**src/rtl/wrr_packet_arbiter.sv**
```systemverilog
// Weighted round-robin packet arbiter.
// Merges REQ_NUM valid/ready/last/data streams into one downstream stream.
// A grant is held for a whole packet (through the beat with last). The
// highest-priority channel (ptr) may send up to its weight in back-to-back
// packets before priority rotates to the next channel.
//
// Ports:
//   clk, rstn  - clock (rising edge), asynchronous active-low reset
//   valid_in   - per-channel valid            [REQ_NUM]
//   ready_in   - per-channel ready, one-hot or zero [REQ_NUM]
//   last_in    - per-channel end-of-packet    [REQ_NUM]
//   data_in    - payloads, channel i at [i*DATA_W +: DATA_W]
//   weight_in  - packet quotas, channel i at [i*WEIGHT_W +: WEIGHT_W]; 0 acts as 1
//   valid_out, ready_out, last_out, data_out - downstream stream
//   grant_id   - index of the selected channel
module wrr_packet_arbiter #(
  parameter int unsigned REQ_NUM  = 8,
  parameter int unsigned DATA_W   = 8,
  parameter int unsigned WEIGHT_W = 4,
  parameter int unsigned ID_W     = $clog2(REQ_NUM)
) (
  input  logic                         clk,
  input  logic                         rstn,
  input  logic [REQ_NUM-1:0]           valid_in,
  output logic [REQ_NUM-1:0]           ready_in,
  input  logic [REQ_NUM-1:0]           last_in,
  input  logic [REQ_NUM*DATA_W-1:0]    data_in,
  input  logic [REQ_NUM*WEIGHT_W-1:0]  weight_in,
  output logic                         valid_out,
  input  logic                         ready_out,
  output logic                         last_out,
  output logic [DATA_W-1:0]            data_out,
  output logic [ID_W-1:0]              grant_id
);

  typedef enum logic {
    ST_OPEN   = 1'b0,
    ST_LOCKED = 1'b1
  } lock_e;

  lock_e               locked_q, locked_d;
  logic [ID_W-1:0]     lock_id_q, lock_id_d;
  logic [ID_W-1:0]     ptr_q, ptr_d;
  logic [WEIGHT_W-1:0] cnt_q, cnt_d;

  logic [ID_W-1:0]     sel;
  logic                found;
  logic [ID_W:0]       sum;
  logic [ID_W-1:0]     cand;
  logic                fire;
  logic [WEIGHT_W-1:0] eff_w;
  logic [WEIGHT_W-1:0] base;
  logic [WEIGHT_W:0]   nxt_cnt;

  // Channel selection. Reset is folded in combinationally so the outputs
  // fall to their idle values as soon as rstn drops, not at the next edge.
  always_comb begin
    sel   = ptr_q;
    found = 1'b0;
    sum   = '0;
    cand  = '0;
    if (!rstn) begin
      sel = '0;
    end else if (locked_q == ST_LOCKED) begin
      sel = lock_id_q;
    end else begin
      for (int unsigned k = 0; k < REQ_NUM; k++) begin
        // ptr + k modulo REQ_NUM without a divider (sum < 2*REQ_NUM).
        sum = {1'b0, ptr_q} + (ID_W+1)'(k);
        if (sum >= (ID_W+1)'(REQ_NUM)) sum = sum - (ID_W+1)'(REQ_NUM);
        cand = sum[ID_W-1:0];
        if (!found && valid_in[cand]) begin
          sel   = cand;
          found = 1'b1;
        end
      end
    end
  end

  always_comb begin
    if (!rstn)                        valid_out = 1'b0;
    else if (locked_q == ST_LOCKED)   valid_out = valid_in[lock_id_q];
    else                              valid_out = |valid_in;
    last_out = last_in[sel];
    data_out = data_in[sel*DATA_W +: DATA_W];
    grant_id = sel;
    fire     = valid_out & ready_out;
    ready_in = '0;
    for (int unsigned i = 0; i < REQ_NUM; i++) begin
      ready_in[i] = (sel == ID_W'(i)) && ready_out && valid_out;
    end
  end

  // Quota bookkeeping. base restarts at 0 when a channel other than ptr
  // wins, which is how an idle ptr forfeits the rest of its turn.
  always_comb begin
    locked_d  = locked_q;
    lock_id_d = lock_id_q;
    ptr_d     = ptr_q;
    cnt_d     = cnt_q;
    eff_w     = weight_in[sel*WEIGHT_W +: WEIGHT_W];
    if (eff_w == '0) eff_w = WEIGHT_W'(1);
    base      = (sel == ptr_q) ? cnt_q : '0;
    nxt_cnt   = {1'b0, base} + (WEIGHT_W+1)'(1);
    if (fire) begin
      if (!last_out) begin
        locked_d  = ST_LOCKED;
        lock_id_d = sel;
      end else begin
        locked_d = ST_OPEN;
        if (nxt_cnt < {1'b0, eff_w}) begin
          ptr_d = sel;
          cnt_d = nxt_cnt[WEIGHT_W-1:0];
        end else begin
          ptr_d = (sel == ID_W'(REQ_NUM-1)) ? '0 : sel + ID_W'(1);
          cnt_d = '0;
        end
      end
    end
  end

  always_ff @(posedge clk or negedge rstn) begin
    if (!rstn) begin
      locked_q  <= ST_OPEN;
      lock_id_q <= '0;
      ptr_q     <= '0;
      cnt_q     <= '0;
    end else begin
      locked_q  <= locked_d;
      lock_id_q <= lock_id_d;
      ptr_q     <= ptr_d;
      cnt_q     <= cnt_d;
    end
  end

endmodule
```
**config.mk**
```make
export PLATFORM = asap7
export DESIGN_NAME = wrr_packet_arbiter
export DESIGN_NICKNAME = d
export VERILOG_FILES = /design/src/rtl/wrr_packet_arbiter.sv
export SDC_FILE = /design/constraint.sdc
export NUM_CORES = 1
export LEC_CHECK = 0
export CAP_MARGIN = 20
export CELL_PAD_IN_SITES_DETAIL_PLACEMENT = 1
export CELL_PAD_IN_SITES_GLOBAL_PLACEMENT = 1
export CORE_MARGIN = 0.75
export CORE_UTILIZATION = 34
export CORNER = BC
export DETAILED_ROUTE_END_ITERATION = 12
export DONT_BUFFER_PORTS = 1
export PLACE_DENSITY = 0.68
export SLEW_MARGIN = 20
export SYNTH_ARGS = -nofsm -noshare
export SYNTH_HDL_FRONTEND = slang
export SYNTH_SLANG_ARGS = --single-unit
```
**constraint.sdc**
```tcl
# times in ps, capacitances in fF
create_clock -name clk -period 420 [get_ports clk]
set_clock_uncertainty 10 [all_clocks]
set_input_delay 21 -clock clk [delete_from_list [all_inputs] [get_ports clk]]
set_output_delay 21 -clock clk [all_outputs]
set_load 5 [all_outputs]
```
# After elaboration in Yosys (flattened, before gate mapping)
# Cells that the tools add are included.
# op_classes
add_sub_neg	17
n_lt_le_gt_ge	19
eq_ne	8
shifts	2
mux	83
n_bitwise	2
n_reduce_logical	35
# op_table
operator	n
$mux W3	36
$shiftx A64 B7 Y8	1
$lt A3 B4 Y1 const B	10
$mux W1	34
$shiftx A32 B6 Y4	1
$bmux W1 S3	10
$ge A4 B4 Y1 const B	7
$sub A3 B1 Y3 const B	8
$logic_and A1 B1 Y1	23
$add A3 B3 Y4 const B	4
$eq A3 B3 Y1 const B	4
$mux W4	3
$add A3 B2 Y4 const B	2
$reduce_or A8 Y1	1
$logic_not A1 Y1	7
$eq A3 B2 Y1 const B	2
$add A4 B1 Y5 const B	1
$lt A5 B4 Y1	1
$add A3 B1 Y4 const B	1
$ge A3 B4 Y1 const B	1
$logic_not A4 Y1	1
$reduce_and A2 Y1	2
$add A3 B1 Y3 const B	1
$eq A3 B1 Y1 const B	1
4 further kinds	4
# word_totals
regBits	11
inputBits	115
elab_cells	170

# Longest topological paths before layout
# Gate-level depths: netlist of the first run.
# depth
word_depth	49
depth_mapped	20
ltp_nobuf	15

# Least setup slack after synthesis of the first run
# Ideal clock, no wire load.
# synth_timing
path_type	reg2reg
startpoint	register ptr_q[1]
endpoint	register ptr_q[2]
setup_time_ps	15.3
arrival_ps	411.0
t_required_ps	394.7
path_slack_ps	-16.3
stages_incl_launch_ff	21
synth_period_minus_slack_ps	436.3
path_cell_list	DFFASRHQNx1 BUFx6f BUFx12f NAND2x1 OA211x2 OR3x2 AND4x2 AND4x1 BUFx6f AO21x2 AO221x1 AO21x1 BUFx6f INVx3 AO221x1 OA22x2 BUFx2 AND2x2 AND3x1 AO21x1 AOI211x1
# synth_rtl
item	line	text
start: declaration	43	logic [ID_W-1:0] ptr_q, ptr_d;
start signal: assignment	131	ptr_q <= ptr_d;
$ge A3 B4 Y1 / $sub A3 B1 Y3 (equally long branches)	70	if (sum >= (ID_W+1)'(REQ_NUM)) sum = sum - (ID_W+1)'(REQ_NUM);
$mux W3	70	
$mux W3	64	end else if (locked_q == ST_LOCKED) begin
$mux W3	62	if (!rstn) begin
$bmux W1 S3	72	if (!found && valid_in[cand]) begin
$mux W1 (not written as such)	72	
$mux W1	72	
$mux W1	64	
(+32 left out)	--	
$logic_and A1 B1 Y1	72	
$mux W3 *	72	
$mux W3 *	64	
$mux W3 *	62	
$bmux W1 S3 *	84	last_out = last_in[sel];
$mux W1 (not written as such) *	84	
named net last_out	31	output logic last_out,
$reduce_and A2 Y1 (no source line) *	--	
# The timed path passes the listed nets; every way through them passes the cells marked *. The select of a mux whose other input is x is not followed.
# A chain may end at the register's enable or synchronous reset.

# Worst setup path after layout of the first run
# layout_timing
startpoint	register ptr_q[1]
endpoint	output port last_out
# layout_via
elab_chain_len	46
# layout_lines
item	line
$ge A3 B4 Y1 / $sub A3 B1 Y3 (equally long branches)	70
$mux W3	70
$mux W3	64
$mux W3	62
$bmux W1 S3	72
$mux W1 (not written as such)	72
$mux W1	72
$mux W1	64
(+30 left out)	--
$mux W1	62
$logic_not A1 Y1	72
$logic_and A1 B1 Y1	72
$mux W3 *	72
$mux W3 *	64
$mux W3 *	62
$bmux W1 S3 *	84
$mux W1 (not written as such) *	84
end: declaration	31
# Mark *: on every way between the ends. The rest lies on a longest branch, timed or not. The select of a mux whose other input is x is not followed.

==> results.sh, run 1 <==
export IMPL_hold_end="lock_id_q[2]"
export IMPL_r2r_end="ptr_q[1]"
export IMPL_dieArea_um2=161
export IMPL_crit_slowest_cell="DFFASRHQNx1"
export IMPL_syn_avg_cell_area_um2=0.114
export IMPL_timing_fmax_ghz=2.25
export IMPL_hold_start="ready_out"
export IMPL_fin_crit_sh_pct=106
export IMPL_vias=4345
export IMPL_hold_viol_final=0
export IMPL_yosysWarnings=1
export IMPL_fin_ws_ps=-24.4
export IMPL_portBuffers=0
export IMPL_reg2regPathDepth=19
export IMPL_die_x_um=12.7
export IMPL_cp_arrival_ps=413
export IMPL_critPathKind="reg -> out"
export IMPL_post_route_drc_count=0
export IMPL_cts_root_buf="BUFx4"
export IMPL_wl_um=1430
export IMPL_maxSlewViolCount=0
export IMPL_die_height_um=12.7
export IMPL_grt_overflow=0
export IMPL_postRouteAntennaNets=0
export IMPL_critical_path_endpoint_type="output port"
export IMPL_grt_pass1_vias=4364
export IMPL_initial_core_util_pct=34.4
export IMPL_cp_start_kind="register"
export IMPL_drive_above_1_share_pct=55.4
export IMPL_cts_sinks=11
export IMPL_hpwl_um=1150
export IMPL_crit_chain="BUFx6f -> BUFx3 -> XNOR2x2 -> OR3x1 -> BUFx3 -> NAND2x1 -> AOI221x1 -> OA21x2 -> OR3x2 -> BUFx3 -> AO21x1 -> AO221x1 -> OA22x2 -> BUFx3 -> BUFx3 -> BUFx3"
export IMPL_cpMostUsedCell="BUFx3"
export IMPL_fin_crit_ps=444
export IMPL_worst_pin_slew_ps=62.8
export IMPL_path_max_fanout=8
export IMPL_seq_area_frac_synth_pct=9.79
export IMPL_layout_area_overhead_vs_synth_pct=29.2
export IMPL_grt_pass1_wl_um=2160
export IMPL_clock_latency_ps=35
export IMPL_cp_top_family="buffers and inverters"
export IMPL_cap_violations=0
export IMPL_htreeDepth=1
export IMPL_hold_path_class="in -> reg"
export IMPL_drtIter0Drc=81
export IMPL_synthCells=373
export IMPL_track_usage_pct=10.3
export IMPL_path_clk_slew_ps=12
export IMPL_ios=136
export IMPL_core_um2=124
export IMPL_cp_data_required_time_ps=389
export IMPL_viasPerCell=7.83
export IMPL_antenna_cells=0
export IMPL_num_rows=41
export IMPL_cts_buffers=3
export IMPL_routabilityCongestion=0.594
export IMPL_syn_cell_area_um2=42.6
export IMPL_max_slew_margin_pct=80.4
export IMPL_wl_per_cell_um=2.57
export IMPL_nFillCells=854
export IMPL_failed_checks="setup timing"
export IMPL_status="complete, but fails checks"
export IMPL_stdcell_count=555
export IMPL_setup_viol=17
export IMPL_ys_flop_type="DFFASRHQNx1"
export IMPL_grt_max_degree=17
export IMPL_synth_seq_cells=11
export IMPL_max_stage_delay_ps=56
export IMPL_rrSetupSlack_ps=-21
export IMPL_grt_setup_unrepaired="yes"
export IMPL_netlist_area_leader_share_pct=9.79
export IMPL_num_nets_final=589
export IMPL_holdPathStages=3
export IMPL_crit_buf_inv=7
export IMPL_cts_tree="built"
export IMPL_dp_cells=528
export IMPL_ys_types=50
export IMPL_ys_top_cells_by_area="DFFASRHQNx1, AO21x1, AND2x2, OA211x2, AO222x2"
export IMPL_synthArstFlopShare_pct=100
export IMPL_ctsLongestPathBuffers=2
export IMPL_reg2reg_from="ptr_q[1]"
export IMPL_crit_cells=16
export IMPL_drt_pass1_iterations=3
export IMPL_synth_top_area_cell="DFFASRHQNx1"
==> cells in the mapped netlist, types with 9 or more instances <==
| cell type | number |
|---|---|
| AND2x2 | 40 |
| NAND2x1 | 28 |
| NOR2x1 | 9 |
| OR3x1 | 14 |
| AO21x1 | 42 |
| AOI221x1 | 9 |
| AO222x2 | 14 |
| BUFx2 | 16 |
| DFFASRHQNx1 | 11 |
| AND4x1 | 13 |
| OA21x2 | 11 |
| INVx1 | 27 |
| OA211x2 | 24 |
==> timing repair <==
| action | CTS | global route |
|---|---|---|
| endpoints found under the hold margin | 12 | 0 |
| setup buffers | 11 | 3 |
| setup endpoints to repair | 20 | 22 |
| pin swaps | 26 | 14 |
| hold buffers | 6 | 0 |
| gates cloned | 4 | 0 |
| resized for setup | 34 | 6 |
==> worst max-delay path by stage <==
stage                         from          end  slack, ps
after floorplan           ptr_q[1]     ptr_q[1]         -9
after global placement    ptr_q[1]     ptr_q[1]         -7
after detailed placement  ptr_q[1]     ptr_q[1]        -10
after CTS                 ptr_q[1]  data_out[3]        -20
after global routing      ptr_q[1]  data_out[0]        -34
final                     ptr_q[1]     last_out        -24
==> stage by stage <==
step / util [%] / cell area [um^2] / TNS [ps] / hold slack, ps / setup slack (ps)
after CTS: 44.1 / 54.6 / -248 / 1.10 / -20.2
final: 44.5 / 55.0 / -325 / 1.25 / -24.4
after global placement: 41.6 / 51.5 / -35.3 / -5.52 / -6.86
after floorplan: - / 43.2 / -35.4 / -5.90 / -9.27
after detailed placement: 41.6 / 51.5 / -69.8 / -5.52 / -9.88
after global routing: 44.5 / 55.0 / -490 / 0.942 / -33.6
==> tightest hold or removal path: stages <==
cell and delay [ps]:
BUFx2 11, AO32x1 15, BUFx3 12
==> metal layers <==
metal | wire [um] | vias up | global-route usage, %
M5 | 85 | 2 | 3.40
M6 | 0 | 2 | 0.0390
M7 | 2 | - | 0.142
M3 | 751 | 300 | 23.4
M2 | 458 | 2342 | 20.2
M1 | - | 1606 | -
M4 | 130 | 93 | 2.22
==> state kept, by name, summed over array words and instances (netlist names) <==
name       cells
cnt_q          4
lock_id_q      3
locked_q       1
ptr_q          3
==> area by class of cell <==
type	instances	area, um^2	area share, %
Clock buffer	4	0.379	0.689
Inverter	31	1.50	2.73
Tap cell	82	2.39	4.35
Timing Repair Buffer	112	11.2	20.4
Multi-Input combinational cell	304	34.9	63.4
Sequential cell	11	4.17	7.58
Tie cell	11	0.481	0.874
==> cells by family after synthesis <==
group	Yosys count	share of synthesized area [%]
other	1	0.103
AO/OA/AOI/OAI	147	43.5
adder cells (fa/ha/maj)	1	0.308
AND/OR/NAND/NOR	144	32.3
flip-flops	11	9.79
buffers and inverters	57	9.41
XOR/XNOR	12	4.59
==> cell usage in the layout (no fill, tap or decap), types with 6 or more instances in the layout <==
cell type,synthesis,final
AND4x1,13,11
BUFx6f,5,22
XNOR2x2,8,8
INVx1,27,27
OR3x2,6,6
NOR2x1,9,8
DFFASRHQNx1,11,11
TIEHIx1,1,11
OR2x2,7,7
OR3x1,14,14
NAND2x1,28,27
BUFx3,3,80
OA21x2,11,11
AO221x1,8,8
AOI21x1,8,8
OA211x2,24,24
AND3x1,8,6
AO222x2,14,14
AO21x1,42,35
BUFx2,16,7
NOR3x1,6,6
AND2x2,40,38
AO21x2,2,9
OR4x1,6,6
AOI221x1,9,9
Power of run 1 is not shown: default switching activity piles up to over one toggle a cycle in this logic, so the estimate is an artifact.
==> run 2, diff against run 1 <==
CORE_UTILIZATION = 25   (was 34)
CTS_BUF_LIST = BUFx8_ASAP7_75t_R   (was unset)
PLACE_DENSITY = 0.54   (was 0.68)
==> run 2 against run 1 <==
The flow still finishes with violations (setup timing). Cell count increased by 2.2%. Register-to-register slack about the same. Worst setup slack better by 3.7 ps. Non-clock buffer count down 2. Worst hold slack gained 2.1 ps. Critical path type unchanged.
==> results.sh, run 2 (synthesis gave the netlist of run 1 again) <==
export IMPL_timing_fmax_ghz=2.27
export IMPL_grt_pass1_wl_um=2170
export IMPL_hold_path_class="in -> async"
export IMPL_wl_um=1450
export IMPL_hpwl_um=1190
export IMPL_largest_reg_flops=4
export IMPL_vias=4179
export IMPL_num_rows=48
export IMPL_failed_checks="setup timing"
export IMPL_hold_viol_final=0
export IMPL_viasPerCell=7.37
export IMPL_die_height_um=14.6
export IMPL_m3_length_um=718
export IMPL_regMostFlops="cnt_q"
export IMPL_grt_max_degree=23
export IMPL_final_cell_mix="BUFx3, AND2x2, AO21x1"
export IMPL_routabilityCongestion=0.569
export IMPL_ios=136
export IMPL_track_usage_pct=8.11
export IMPL_post_route_drc_count=0
export IMPL_postRouteAntennaNets=0
export IMPL_cts_tree="built"
export IMPL_cap_violations=0
export IMPL_fin_ws_ps=-20.7
export IMPL_drtIter0Drc=85
export IMPL_layout_area_overhead_vs_synth_pct=31.5
export IMPL_cp_data_required_time_ps=389
export IMPL_grt_pass1_vias=4130
export IMPL_drt_pass1_iterations=4
export IMPL_grt_setup_unrepaired="yes"
export IMPL_antenna_cells=0
export IMPL_cts_sinks=11
export IMPL_setup_viol=19
export IMPL_cts_root_buf="BUFx8"
export IMPL_cts_buffers=3
export IMPL_htreeDepth=1
export IMPL_critical_path_endpoint_type="output port"
export IMPL_ctsLongestPathBuffers=2
export IMPL_drive_above_1_share_pct=55.0
export IMPL_cp_arrival_ps=410
export IMPL_status="complete, but fails checks"
export IMPL_maxSlewViolCount=0
export IMPL_clock_latency_ps=32
export IMPL_fin_hold_ws_ps=3.30
export IMPL_worst_pin_slew_ps=61.3
export IMPL_max_slew_margin_pct=80.8
export IMPL_path_clk_slew_ps=9
export IMPL_path_max_fanout=10
export IMPL_num_nets_final=587
export IMPL_layout_commonest_cell="BUFx3"
export IMPL_core_um2=169
export IMPL_reg_top3="cnt_q (4), lock_id_q (3), ptr_q (3)"
export IMPL_fin_crit_ps=441
export IMPL_critPathKind="reg -> out"
export IMPL_wl_m2_um=512
export IMPL_fin_crit_sh_pct=105
export IMPL_wl_m4_um=124
export IMPL_wl_per_cell_um=2.56
export IMPL_initial_core_util_pct=25.3
export IMPL_dieArea_um2=212
export IMPL_grt_overflow=0
export IMPL_cp_start_kind="register"
export IMPL_portBuffers=0
export IMPL_die_x_um=14.6
## run 2: cell types whose count changed in the layout (fill, tap and decap cells not counted), sizes merged
cell  previous run  this run
BUF            116       113
INV             31        32
## run 2: final cells by class
cell class	count	area (um^2)
multi-input combinational	304	35.0
fill	1023	113
timing repair buffer	110	11.5
clock buffer	3	0.525
tie	11	0.481
inverter	31	1.49
clock inverter	1	0.0437
tap	96	2.80
sequential	11	4.17
## run 2: routing by layer
metal / track usage (%) / vias to the layer above / share of wire, %
M2: 16.8 / 2259 / 35
M1: - / 1603 / -
M6: 0 / 0 / 0
M5: 2.78 / 0 / 6.5
M7: 0 / - / 0
M4: 1.72 / 75 / 8.6
M3: 17.7 / 242 / 50
## run 2: what timing repair did
action,in CTS,in global routing
setup buffers,20,4
setup endpoints to repair,16,22
pin swaps,24,9
gates resized for setup,48,3
endpoints found under the hold margin,12,0
hold buffers,5,0
cloned,4,0
## run 2: worst max-delay path, cell delays in order, from the launching register on
cell         delay [ps]
DFFASRHQNx1          51
BUFx10               26
NAND2x1              13
OA211x2              24
OR2x2                16
AND4x1               27
AND4x2               35
NOR3x1               15
OR3x2                32
INVx3                12
BUFx6f               16
BUFx12f              14
AND2x2               16
AO21x1               11
AO221x1              21
AO21x1               13
OA21x2               23
## run 2: final timing paths
path                            startpoint      endpoint  depth (start not counted)  slack [ps]
min in group clk                 ready_out  lock_id_q[2]                          3           6
worst min-delay path                  rstn      ptr_q[1]                          3           3
max in group asynchronous             rstn      cnt_q[3]                          3         386
worst min register to register    cnt_q[2]      cnt_q[2]                          1          33
worst max-delay path              ptr_q[1]   data_out[6]                         16         -21
worst max register to register    ptr_q[1]      ptr_q[1]                         16         -20
## run 2: stage by stage
stage          TNS [ps]  std cells  worst slack (ps)  area, um^2  utilization (%)
6_report           -282        567             -20.7        56.0             33.2
5_1_grt            -500        567             -31.9        56.0             33.2
4_1_cts            -221        563             -15.8        55.5             32.9
3_5_place_dp      -75.3        530             -11.1        50.6             30.0
3_3_place_gp      -37.9        530             -8.65        50.6             30.0
2_1_floorplan     -35.4        383             -9.27        43.2                -
Power of run 2 is left out for the same reason.
==> run 3, diff against run 2 <==
ABC_AREA = 1   (was unset)
==> run 3 against run 2 <==
The flow still finishes with violations (setup timing). Register-to-register slack got worse by 19 ps. Sequential share of layout area fell by 1.6 points. Synthesized area grew 22%. Sequential cell count did not move. Worst setup slack got worse by 18 ps. Clock-buffer cell count did not move. First-iteration DRC count fell by 53%. Critical path type is now reg -> reg. Highest routed layer unchanged.
==> results.sh, run 3 <==
export IMPL_cp_data_required_time_ps=429
export IMPL_viasPerCell=6.63
export IMPL_cp_arrival_ps=468
export IMPL_track_usage_pct=7.35
export IMPL_wl_m2_um=579
export IMPL_grt_pass1_vias=4793
export IMPL_cp_endpoint="cnt_q[3]"
export IMPL_initial_core_util_pct=25.3
export IMPL_cts_tree="built"
export IMPL_hold_viol_final=0
export IMPL_fin_crit_sh_pct=109
export IMPL_portBuffers=0
export IMPL_hpwl_um=1270
export IMPL_reg_top3="cnt_q (4), lock_id_q (3), ptr_q (3)"
export IMPL_reg2regPathDepth=23
export IMPL_failed_checks="setup timing"
export IMPL_path_clk_slew_ps=9
export IMPL_cp_start_kind="register"
export IMPL_antenna_cells=0
export IMPL_num_rows=53
export IMPL_syn_cell_area_um2=51.9
export IMPL_cp_startpoint="ptr_q[0]"
export IMPL_synthArstFlopShare_pct=100
export IMPL_worst_pin_slew_ps=69.0
export IMPL_synth_commonest_cells="NAND2x1, OAI21x1, AOI21x1, NOR2x1, INVx1"
export IMPL_setup_tns_ps=-642
export IMPL_max_slew_margin_pct=78.4
export IMPL_ctsLongestPathBuffers=2
export IMPL_path_max_fanout=7
export IMPL_grt_pass1_wl_um=2390
export IMPL_wl_per_cell_um=2.18
export IMPL_syn_avg_cell_area_um2=0.111
export IMPL_synth_top_area_cell="OAI21x1"
export IMPL_wl_m4_um=134
export IMPL_cts_buffers=3
export IMPL_dieArea_um2=253
export IMPL_layout_area_overhead_vs_synth_pct=37.0
export IMPL_htreeDepth=1
export IMPL_timing_fmax_ghz=2.18
export IMPL_num_nets_final=708
export IMPL_core_um2=206
export IMPL_layout_commonest_cell="BUFx3"
export IMPL_hold_path_class="in -> async"
export IMPL_die_height_um=15.9
export IMPL_drt_pass1_iterations=5
export IMPL_critPathKind="reg -> reg"
export IMPL_largest_reg_flops=4
export IMPL_netlist_area_leader_share_pct=13.0
export IMPL_grt_max_degree=18
export IMPL_reg2reg_from="ptr_q[0]"
export IMPL_routabilityCongestion=0.550
export IMPL_clock_latency_ps=32
export IMPL_place_ws_ps=-41.4
export IMPL_cap_violations=0
export IMPL_grt_overflow=0
export IMPL_maxSlewViolCount=0
export IMPL_drive_above_1_share_pct=44.6
export IMPL_seq_area_frac_synth_pct=8.03
export IMPL_status="complete, but fails checks"
export IMPL_r2r_end="cnt_q[3]"
export IMPL_grt_setup_unrepaired="yes"
export IMPL_final_cell_mix="BUFx3, OAI21x1, AOI21x1"
export IMPL_post_route_drc_count=0
export IMPL_cts_root_buf="BUFx8"
export IMPL_fin_ws_ps=-38.8
export IMPL_postRouteAntennaNets=0
export IMPL_setup_viol=22
export IMPL_fin_crit_ps=459
export IMPL_ys_top_cells_by_area="OAI21x1, AOI21x1, NAND2x1, NOR2x1, DFFASRHQNx1"
export IMPL_yosysWarnings=1
export IMPL_ys_types=33
export IMPL_wl_um=1520
export IMPL_synth_seq_cells=11
export IMPL_vias=4628
export IMPL_critical_path_endpoint_type="register"
export IMPL_regMostFlops="cnt_q"
export IMPL_drtIter0Drc=40
export IMPL_fin_hold_ws_ps=3.26
export IMPL_synthCells=467
export IMPL_ios=136
export IMPL_rrSetupSlack_ps=-39
export IMPL_synth_most_common_cell="NAND2x1"
export IMPL_die_x_um=15.9
export IMPL_nFillCells=1217
export IMPL_cts_sinks=11
export IMPL_ys_flop_type="DFFASRHQNx1"
export IMPL_m3_length_um=761
run 3: cell count changes after synthesis, moves of 9 or more:
cell,previous run,this run
NAND2x1,28,65
INVx1,27,39
AOI21x1,8,56
AO222x2,14,0
OAI21x1,4,58
AND2x2,40,11
NOR2x1,9,48
OA211x2,24,0
AO22x1,1,27
OR3x1,14,1
AND4x1,13,0
AOI221x1,9,0
AO21x1,42,31
run 3: worst min-delay path by stage:
stage,from,endpoint,slack (ps),cells after the start
5_1_grt,rstn,lock_id_q[2],4,3
4_1_cts,rstn,lock_id_q[1],4,3
3_5_place_dp,rstn,lock_id_q[1],-5,0
3_3_place_gp,rstn,lock_id_q[2],-5,0
6_report,rstn,lock_id_q[1],3,3
2_1_floorplan,rstn,cnt_q[0],-6,0
run 3: timing repair:
action / 4_1_cts / 5_1_grt
cloned: 2 / 1
gates resized for setup: 90 / 23
setup buffers: 26 / 7
pin swaps: 65 / 44
setup endpoints to repair: 28 / 28
hold buffers: 3 / 0
endpoints found under the hold margin: 11 / 0
run 3: metrics by stage:
| step | cells | instance area (um^2) | utilization (%) |
|---|---|---|---|
| 2_1_floorplan | 477 | 52.7 | - |
| 3_3_place_gp | 656 | 62.7 | 30.5 |
| 3_5_place_dp | 656 | 62.7 | 30.5 |
| 4_1_cts | 690 | 69.6 | 33.8 |
| 5_1_grt | 698 | 71.1 | 34.6 |
| 6_report | 698 | 71.1 | 34.6 |
run 3: final cells by class:
cell class,instances,area [um^2],share of cell area [%]
timing repair buffer,136,14.7,20.7
sequential,11,4.17,5.86
clock buffer,3,0.525,0.738
inverter,50,2.76,3.88
tap,106,3.09,4.35
clock inverter,1,0.0437,0.0615
tie,11,0.481,0.677
multi-input combinational,380,45.3,63.7
run 3: per-layer routing:
metal	part of all wire, %	GRT usage [%]	up-vias
M7	0	0	-
M5	3.0	1.07	0
M2	38	15.3	2519
M6	0	0	0
M1	-	-	1837
M4	8.8	2.94	52
M3	50	16.1	220
run 3: logic make-up (layout without fill, tap and decap cells):
group / Yosys count / count (layout) / synth area share, %
and+or+nand+nor: 169 / 169 / 34.9
other: 1 / 11 / 0.0843
DFF: 11 / 11 / 8.03
buffers and inverters: 75 / 190 / 9.27
xor gates and xnor gates: 11 / 11 / 3.43
AOI/OAI and AO/OA: 200 / 200 / 44.3
run 3: critical path, stage by stage (launching register included):
cell and delay (ps):
DFFASRHQNx1 41, BUFx6f 18, XNOR2x2 34, BUFx3 17
OAI21x1 7, AOI21x1 12, NOR2x2 13, NOR3x2 16
NAND3x2 21, NOR3x2 15, BUFx6f 16, BUFx6f 12
AO21x1 16, AOI21x1 12, OAI21x1 14, XOR2x2 34
NOR3x1 19, NAND2x1 14, OAI21x1 12, NAND2x2 15
OAI21x1 9, AOI21x1 27, BUFx3 20, AO21x1 13
Power of run 3 is left out for the same reason.
